<file path="src/rtl/vdma_rd_frame_sched.sv">
// Read-side frame scheduler: selects the next frame buffer, handshakes it to the read DMA,
// and holds the output sync generator off until the output FIFO has been primed.
module vdma_rd_frame_sched #(
  parameter int NBUF      = 3,
  parameter int BUF_W     = 2,
  parameter int PRIME_CYC = 16
) (
  input  logic             clock,
  input  logic             rst_n,
  input  logic             enable,
  input  logic             wr_frame_done,
  input  logic [BUF_W-1:0] wr_buf_idx,
  output logic             rd_req,
  output logic [BUF_W-1:0] rd_buf_idx,
  input  logic             rd_ack,
  input  logic             fifo_empty,
  input  logic             rd_en,
  input  logic             falign,
  input  logic             ealign,
  output logic             enable_inner_sync,
  output logic             busy,
  output logic             underflow,
  output logic [15:0]      underflow_cnt,
  output logic [15:0]      repeat_cnt,
  output logic [15:0]      frame_cnt
);

  // state | meaning
  // IDLE  | stopped, waiting for enable and a completed frame
  // REQ   | first frame of the run requested, waiting for the DMA ack
  // PRIME | counting consecutive non-empty FIFO cycles
  // RUN   | sync running, a new frame requested at every ealign
  // DRAIN | finishing the current frame before returning to IDLE
  typedef enum logic [2:0] {IDLE, REQ, PRIME, RUN, DRAIN} state_t;

  localparam logic [BUF_W:0] NBUF_V     = (BUF_W+1)'(NBUF);
  localparam logic [7:0]     PRIME_LAST = 8'(PRIME_CYC - 1);

  state_t           state, state_nxt;
  logic             have_new;
  logic [BUF_W-1:0] last_done;
  logic [7:0]       prime_cnt;
  logic             defer;
  logic             drain_fast;
  logic             ealign_seen;
  logic             wr_valid;
  logic             launch;
  logic [BUF_W-1:0] sel_idx;
  logic             sel_repeat;

  assign wr_valid   = wr_frame_done && ({1'b0, wr_buf_idx} < NBUF_V);
  assign sel_idx    = wr_valid ? wr_buf_idx : (have_new ? last_done : rd_buf_idx);
  assign sel_repeat = !wr_valid && !have_new;

  assign busy              = (state != IDLE);
  assign enable_inner_sync = (state == RUN) || (state == DRAIN && !drain_fast && !ealign_seen);

  always_ff @(posedge clock or negedge rst_n) begin
    if (!rst_n) state <= IDLE;
    else        state <= state_nxt;
  end

  always_comb begin
    state_nxt = state;
    launch    = 1'b0;
    case (state)
      IDLE: begin
        if (enable && have_new) begin
          state_nxt = REQ;
          launch    = 1'b1;
        end
      end
      REQ: if (rd_ack) state_nxt = PRIME;
      PRIME: begin
        if (!enable) state_nxt = DRAIN;
        else if (!fifo_empty && prime_cnt == PRIME_LAST) state_nxt = RUN;
      end
      RUN: begin
        if (!enable) state_nxt = DRAIN;
        else if ((ealign || defer) && !rd_req) launch = 1'b1;
      end
      DRAIN: if ((drain_fast || ealign_seen || ealign) && !rd_req) state_nxt = IDLE;
      default: state_nxt = IDLE;
    endcase
  end

  always_ff @(posedge clock or negedge rst_n) begin
    if (!rst_n) begin
      have_new      <= 1'b0;
      last_done     <= '0;
      rd_req        <= 1'b0;
      rd_buf_idx    <= '0;
      prime_cnt     <= '0;
      defer         <= 1'b0;
      drain_fast    <= 1'b0;
      ealign_seen   <= 1'b0;
      underflow     <= 1'b0;
      underflow_cnt <= '0;
      repeat_cnt    <= '0;
      frame_cnt     <= '0;
    end else begin
      if (wr_valid) last_done <= wr_buf_idx;
      // a same-cycle write is always the one consumed by the bypass
      if (launch)        have_new <= 1'b0;
      else if (wr_valid) have_new <= 1'b1;

      if (launch) begin
        rd_req     <= 1'b1;
        rd_buf_idx <= sel_idx;
        if (sel_repeat && repeat_cnt != 16'hFFFF) repeat_cnt <= repeat_cnt + 16'd1;
      end else if (rd_req && rd_ack) begin
        rd_req <= 1'b0;
      end

      if (state == REQ)        prime_cnt <= '0;
      else if (state == PRIME) prime_cnt <= fifo_empty ? 8'd0 : prime_cnt + 8'd1;

      defer       <= (state_nxt == RUN) && !launch && (defer || (ealign && rd_req));
      drain_fast  <= (state_nxt == DRAIN) && ((state == PRIME) || drain_fast);
      ealign_seen <= (state_nxt == DRAIN) && (state == DRAIN) && (ealign_seen || ealign);

      if (state == RUN && falign) frame_cnt <= frame_cnt + 16'd1;

      if (rd_en && fifo_empty) begin
        underflow <= 1'b1;
        if (underflow_cnt != 16'hFFFF) underflow_cnt <= underflow_cnt + 16'd1;
      end else if (state == IDLE && state_nxt == REQ) begin
        underflow <= 1'b0;
      end
    end
  end

endmodule

</file>
<file path="config.mk">
export PLATFORM = asap7
export DESIGN_NAME = vdma_rd_frame_sched
export DESIGN_NICKNAME = d
export VERILOG_FILES = /design/src/rtl/vdma_rd_frame_sched.sv
export SDC_FILE = /design/constraint.sdc
export NUM_CORES = 1
export LEC_CHECK = 0
export BUFFER_PORTS_ARGS = -buffer_cell BUFx2_ASAP7_75t_R
export CAP_MARGIN = 40
export CORE_MARGIN = 2.5
export CORE_UTILIZATION = 45
export CORNER = TC
export CTS_CLUSTER_DIAMETER = 25
export DETAILED_ROUTE_END_ITERATION = 7
export PLACE_DENSITY_LB_ADDON = 0.12
export SYNTH_ARGS = -nofsm -noshare
export SYNTH_HDL_FRONTEND = slang
export SYNTH_SLANG_ARGS = --single-unit
</file>
<file path="constraint.sdc">
# times in ps, capacitances in fF
create_clock -name clock -period 420 [get_ports clock]
set_input_delay 0 -clock clock [delete_from_list [all_inputs] [get_ports clock]]
set_output_delay 0 -clock clock [all_outputs]
set_load 3 [all_outputs]
</file>
==> results by group, run 1 <==
Die
  – I/O pins: 65
  – Die Y: 15.8 µm
  – Die W: 15.8 µm
  – Initial core utilization: 46.5%
  – Die Area: 250 µm²
  – Core Region: 113 µm²
  – Row count: 39

STA
  – Final setup fails: 0
  – Setup TNS: 0 ps
  – Worst slew margin: 38.1%
  – Clock Skew: 4.23 ps
  – Unrepaired setup endpoints after global routing: false
  – Fmax: 2810 MHz
  – Final period util: 84.7%
  – Final worst path period need: 356 ps
  – Final hold violation count: 0
  – Count of final max-slew check failures: 0
  – Worst slew pin tran: 198 ps

Clock network
  – Max clock buf depth: 2
  – H-tree depth: 3
  – # hold bufs at CTS: 29
  – Clock latency on the worst-skew pair: 61 ps
  – TritonCTS clock tree: built
  – Clk sink count: 69
  – CTS root buf: BUFx4
  – CTS clk-pin slew, worst paths: 20 ps
  – Post-CTS Resized: 0
  – CTS Buf Count: 9
  – Postcts setup bufs: 0

Place
  – Hpwl dp: 794 µm
  – Placed cell areas: 61.9 µm²
  – Cells after DPL: 559
  – Port bufs: 64
  – Gp weighted congestion: 0.518

Setup path
  – Worst Path Required: 462 ps
  – CP startpoint kind: flop
  – Critical Path Start: state[2]
  – Crit-path max FO: 9
  – Worst endpoint data arrival time: 398 ps
  – Critical path class: flop to flop
  – CP endpoint kind: flop
  – Worst flop-to-flop path startpoint: state[2]

Routing
  – Max layer used: M5
  – Wire length on M2: 407 µm
  – Vias per cell: 6.19
  – WL/cell: 1.76 µm
  – Total length of routed M4 wires: 101 µm
  – Post-Route WL: 1060 µm
  – First-pass DRT Iterations: 3
  – WL M3: 501 µm
  – Drt drc: 0
  – DRT iter0 DRCs: 51
  – Antenna Nets Post-Route: 0
  – Via Count: 3,724

Synth
  – Synth warnings: 1
  – Post-synthesis async set-or-reset flop share: 100%
  – Synth unique cells: 28
  – Post-Syn Instances: 356
  – Mean Syn Cell Area: 0.148 µm²
  – Commonest register cell after synthesis: DFFASRHQNx1
  – Top cells by area, synth: DFFASRHQNx1 (50%), XNOR2x2 (8.5%), INVx1 (6.2%)
  – Top cell type by total area after synthesis: DFFASRHQNx1
  – #FFs+latches synth: 69
  – Mapped Area: 52.6 µm²
  – Synth top area share: 49.8%
  – Seq/Total Area, Yosys: 49.8%

Layout
  – Final Non-Filler Cells: 602
  – Final Cell Area: 65.8 µm²
  – Nets@finish: 532
  – Antenna cell count: 0
  – Final core occ: 58.1%
  – Share of layout cells above drive strength 1: 34.0%
  – Layout fillers: 640
  – Area Growth Syn to Fin: 25.1%

Global route
  – GRT Residual Overflow: 0
  – Largest net degree at the start of global routing: 44
  – Vias in the first global route: 3,430
  – Global-route wire length before repair: 1690 µm
  – GRT Total Usage: 5.17%

Min path
  – Hold Path Origin: ealign
  – Hold crit path type: input pin to flop

Power and ir drop
  – Sw power: 248 µW
  – Flop pwr share: 38.7%
  – Switching portion of total power: 38.2%
  – Pwr Density: 9850 nW/µm²
  – Max rail drop VDD: 0.00358 V
  – Clock power share: 21.6%
  – Logic pwr share: 39.7%
  – Pint: 400 µW
  – Leakage dissipation: 45.6 nW

Status
  – Status: finished clean

Flow run
  – Max cap viols: 0
cells in the final DEF, fill, tap and decap left out, drive strengths merged, types with 11 or more instances in the layout:
master / count
AND2: 17
AND3: 12
AO21: 13
BUF: 110
DFFASRHQN: 69
INV: 75
NAND2: 11
OR3: 26
OR4: 22
TIEHI: 69
XNOR2: 34
synthesized netlist by cell type (all sizes together), types with 3 or more instances:
cell type and n:
AND2 17, AND3 12, AND4 3, AO21 13
AOI21 6, BUF 10, DFFASRHQN 69, INV 75
NAND2 11, NOR2 6, NOR3 4, OA21 10
OA211 4, OAI21 10, OR2 6, OR3 26
OR4 22, OR5 10, XNOR2 34
cell families after synthesis:
| kind of cell | synth area share [%] |
|---|---|
| AND/OR/NAND/NOR | 21.5 |
| buffers and inverters | 7.96 |
| flip-flops | 49.8 |
| AO/OA/AOI/OAI | 9.54 |
| XOR/XNOR | 11.2 |
| other | 0.0832 |
metal layers:
layer	GRT usage [%]	up-vias
M7	0	-
M6	0	0
M5	2.01	0
M4	1.96	52
M3	9.92	180
M2	11.4	2075
M1	-	1417
metrics by stage:
step	setup slack, ps	hold WS [ps]	power [mW]
finish	64.1	3.22	0.648
global route	59.3	0.366	0.674
CTS	66.5	1.49	0.653
detailed placement	66.5	18.2	0.507
global placement	71.5	17.7	0.505
floorplan	96.3	-21.2	0.444
registers in the layout (all words and copies together), names as in the netlist, 2 cells and up:
| register | count |
|---|---|
| underflow_cnt | 16 |
| frame_cnt | 16 |
| rd_buf_idx | 2 |
| repeat_cnt | 16 |
| last_done | 2 |
| prime_cnt | 8 |
| state | 3 |
critical path, stage by stage (launching register included):
cell and delay (ps):
DFFASRHQNx1 95, INVx5 21, OR5x1 65, OR5x1 79, OR5x1 59, XNOR2x1 14
final timing paths:
| path | endpoint | slack (ps) | cells after the start |
|---|---|---|---|
| max | frame_cnt[12] | 64 | 5 |
| min | state[2] | 3 | 5 |
| max reg2reg | frame_cnt[12] | 64 | 5 |
| min reg2reg | underflow_cnt[15] | 59 | 1 |
| max in group asynchronous | prime_cnt[5] | 317 | 6 |
| min in group asynchronous | underflow_cnt[4] | 15 | 6 |
power by group through the flow:
| stage | Sequential [mW] | Combinational [mW] | Clock, mW |
|---|---|---|---|
| floorplan | 0.244 | 0.200 | 0 |
| global placement | 0.254 | 0.251 | 0 |
| detailed placement | 0.255 | 0.252 | 0 |
| CTS | 0.251 | 0.261 | 0.142 |
| global route | 0.255 | 0.271 | 0.148 |
| finish | 0.251 | 0.257 | 0.140 |
final cells by class:
type	instances	area (µm²)	area share [%]
clock buffer	14	1.75	2.66
inverter	75	3.34	5.08
multi-input combinational	201	22.2	33.7
sequential	69	26.2	39.8
tap	78	2.27	3.46
tie	69	3.02	4.59
timing repair buffer	96	7.04	10.7
Power figures use the tool's default switching activity.
==> run 2: changes to the inputs <==
--- a/config.mk
+++ b/config.mk
@@ -5,6 +5,7 @@
 export SDC_FILE = /design/constraint.sdc
 export NUM_CORES = 1
 export LEC_CHECK = 0
+export ABC_AREA = 1
 export BUFFER_PORTS_ARGS = -buffer_cell BUFx2_ASAP7_75t_R
 export CAP_MARGIN = 40
 export CORE_MARGIN = 2.5
==> constraint.sdc (replaced) <==
# times in ps, capacitances in fF
create_clock -name clock -period 330 [get_ports clock]
set_input_delay 0 -clock clock [delete_from_list [all_inputs] [get_ports clock]]
set_output_delay 0 -clock clock [all_outputs]
set_load 3 [all_outputs]
==> results by group, run 2 <==
Min path
  – Hold crit path type: input pin to async pin

Global route
  – GRT Total Usage: 5.07% (-0.099 points)
  – Vias in the first global route: 3,703 (+8.0%)
  – M4 GRT Util: 2.38% (+0.42 points)
  – GR M2 Demand/Resource: 10.7% (-0.75 points)
  – Global-route wire length before repair: 1770 µm (+4.5%)
  – M3 GRT Util: 9.97% (+0.051 points)
  – Largest net degree at the start of global routing: 36 (-18%)
  – GRT Residual Overflow: 0 (unchanged)
  – GRT Max-Usage Layer: M2

Routing
  – Total length of routed M4 wires: 94 µm (-6.9%)
  – Wire length on M2: 424 µm (+4.2%)
  – Post-Route WL: 1070 µm (+1.0%)
  – Vias per cell: 5.70 (-7.8%)
  – DRT iter0 DRCs: 66 (+29%)
  – Via Count: 3,848 (+3.3%)
  – First-pass DRT Iterations: 3 (unchanged)
  – Antenna Nets Post-Route: 0 (unchanged)
  – Drt drc: 0 (unchanged)
  – WL/cell: 1.58 µm (-9.9%)
  – WL M3: 510 µm (+1.8%)

Power and ir drop
  – Pwr Density: 14,200 nW/µm² (+44%)
  – Flop pwr share: 34.7% (-4.0 points)
  – Clock power share: 17.4% (-4.2 points)
  – Switching portion of total power: 42.0% (+3.8 points)
  – Max rail drop VDD: 0.00421 V (+18%)
  – Leakage dissipation: 50.1 nW (+9.7%)
  – Pint: 598 µW (+49%)
  – Sw power: 433 µW (+75%)
  – Logic pwr share: 47.9% (+8.2 points)

Setup path
  – Reg2reg setup slack: 17 ps (-47 ps)
  – Crit-path cells: INVx3 > NAND3x2 > NOR2x2 > NAND2x2 > INVx2 > OAI21x1 > AOI21x1 > BUFx3 > NOR2x1 > AOI21x1
  – CP startpoint kind: flop
  – Worst endpoint data arrival time: 357 ps (-41 ps)
  – R2R depth: 10 (+5)
  – Worst Path Required: 374 ps (-88 ps)
  – CP endpoint kind: flop
  – CP most frequent cell: AOI21x1
  – Max stage delay cell, worst path: DFFASRHQNx1
  – Worst reg2reg endpoint: repeat_cnt[4]
  – CP max stage delay: 87 ps (-8 ps)
  – Crit-path max FO: 15 (+6)
  – Critical path class: flop to flop
  – Worst flop-to-flop path startpoint: state[0]

Layout
  – Nets@finish: 600 (+13%)
  – Antenna cell count: 0 (unchanged)
  – Most common cell after layout, fill and taps aside: BUFx2
  – Final Cell Area: 72.6 µm² (+10%)
  – Share of layout cells above drive strength 1: 30.9% (-3.1 points)
  – Area Growth Syn to Fin: 22.9%
  – Most frequent cells in the layout: BUFx2 (90), INVx1 (82), DFFASRHQNx1 (69), TIEHIx1 (69), NOR2x1 (50)
  – Biggest regs: frame_cnt x16, repeat_cnt x16, underflow_cnt x16

Clock network
  – TritonCTS clock tree: built
  – CTS root buf: BUFx4
  – Postcts setup bufs: 0 (unchanged)
  – Clock latency on the worst-skew pair: 63 ps (+2 ps)
  – Clk sink count: 69 (unchanged)
  – H-tree depth: 3 (unchanged)
  – CTS Buf Count: 9 (unchanged)
  – CTS clk-pin slew, worst paths: 21 ps (about the same)
  – Post-CTS Resized: 0 (unchanged)
  – Max clock buf depth: 2 (unchanged)

Die
  – Core Region: 126 µm² (+11%)
  – I/O pins: 65 (unchanged)
  – Die W: 16.5 µm (+4.1%)
  – Die Y: 16.5 µm (+4.1%)
  – Row count: 41 (+5.1%)
  – Initial core utilization: 46.9% (+0.41 points)
  – Die Area: 271 µm² (+8.4%)

Place
  – Gp weighted congestion: 0.527 (+1.7%)
  – Placed cell areas: 69.1 µm² (+12%)
  – Hpwl dp: 860 µm (+8.3%)
  – Port bufs: 64 (unchanged)

STA
  – Count of final max-slew check failures: 0 (unchanged)
  – Worst slew pin tran: 162 ps (-36.5 ps)
  – Setup TNS: 0 ps (unchanged)
  – Final hold violation count: 0 (unchanged)
  – Final period util: 94.9% (+10 points)
  – Worst slew margin: 49.5% (+11 points)
  – Fmax: 3190 MHz (+14%)
  – Final setup fails: 0 (unchanged)
  – Unrepaired setup endpoints after global routing: false
  – Clock Skew: 4.08 ps (-0.148 ps)
  – Final worst path period need: 313 ps (-42.8 ps)

Synth
  – Synth warnings: 1 (unchanged)
  – Post-Syn Instances: 422 (+19%)
  – Post-synthesis async set-or-reset flop share: 100% (unchanged)
  – Synth top area share: 44.3% (-5.5 points)
  – Commonest register cell after synthesis: DFFASRHQNx1
  – Top cells by area, synth: DFFASRHQNx1 (44%), XOR2x2 (9.2%), NOR2x1 (7.4%)
  – Mapped Area: 59.1 µm² (+12%)
  – Mean Syn Cell Area: 0.140 µm² (-5.1%)
  – #FFs+latches synth: 69 (unchanged)
  – Top-count cell post-synth: INVx1
  – Seq/Total Area, Yosys: 44.3% (-5.5 points)
  – Synth unique cells: 34 (+21%)
  – Top cell type by total area after synthesis: DFFASRHQNx1
  – Top cells by count, synth: INVx1 (82), DFFASRHQNx1 (69), NOR2x1 (50)

Flow run
  – Max cap viols: 0 (unchanged)

Status
  – Status: finished clean
-- run 2: cell type report --
cell class / count / area [µm²]
tie cells: 69 / 3.02
flip-flops and latches: 69 / 26.2
inverters: 92 / 4.18
repair buffers: 93 / 6.91
well taps: 82 / 2.39
clock buffers: 15 / 1.79
fillers: 736 / 53.5
multi-input cells: 255 / 28.2
-- run 2: cell families (layout without fill, tap and decap cells) --
kind of cell	Yosys count	count (layout)	share of synthesized area (%)
AO/OA/AOI/OAI	62	62	11.3
AND/OR/NAND/NOR	158	158	26.9
flip-flops	69	69	44.3
other	1	69	0.0740
XOR/XNOR	35	35	9.52
buffers and inverters	97	200	7.99
-- run 2: power by group through the flow --
stage | registers, mW | clock network (mW) | logic (mW)
2_1_floorplan | 0.355 | 0 | 0.395
3_3_place_gp | 0.363 | 0 | 0.493
3_5_place_dp | 0.364 | 0 | 0.496
4_1_cts | 0.358 | 0.184 | 0.503
5_1_grt | 0.363 | 0.192 | 0.526
6_report | 0.358 | 0.179 | 0.494
-- run 2: stage by stage --
stage                     setup WS (ps)  total power [mW]  utilization (%)  hold slack, ps  cells
after floorplan                    32.2             0.750                -           -21.2    490
after global placement             18.8             0.856             54.8            31.7    636
after detailed placement           14.6             0.860             54.8            32.6    636
after CTS                          16.5              1.04             57.6            1.55    675
after global routing               2.91              1.08             57.6            1.83    675
final                              17.0              1.03             57.6            1.90    675
-- run 2: how the worst max path moves through the flow --
stage / start / end / slack (ps)
2_1_floorplan: state[2] / repeat_cnt[2] / 32
3_3_place_gp: state[0] / repeat_cnt[4] / 19
3_5_place_dp: state[0] / repeat_cnt[4] / 15
4_1_cts: state[0] / repeat_cnt[4] / 16
5_1_grt: state[0] / repeat_cnt[4] / 3
6_report: state[0] / repeat_cnt[4] / 17
-- run 2: what timing repair did --
action	CTS	global route
endpoints found under the setup margin	0	0
endpoints found under the hold margin	54	0
hold buffers	24	0
-- run 2: per-layer routing --
metal  vias up  share of wire, %
M1        1547                 -
M2        2128                40
M3         127                48
M4          46               8.8
M5           0               3.6
M6           0                 0
M7           -                 0
-- run 2: worst max-delay path, delay by kind of cell (launching register included) --
family	cells	cell delay (ps)
buffers and inverters	3	76
flip-flops	1	87
AO/OA/AOI/OAI	3	52
AND/OR/NAND/NOR	4	72
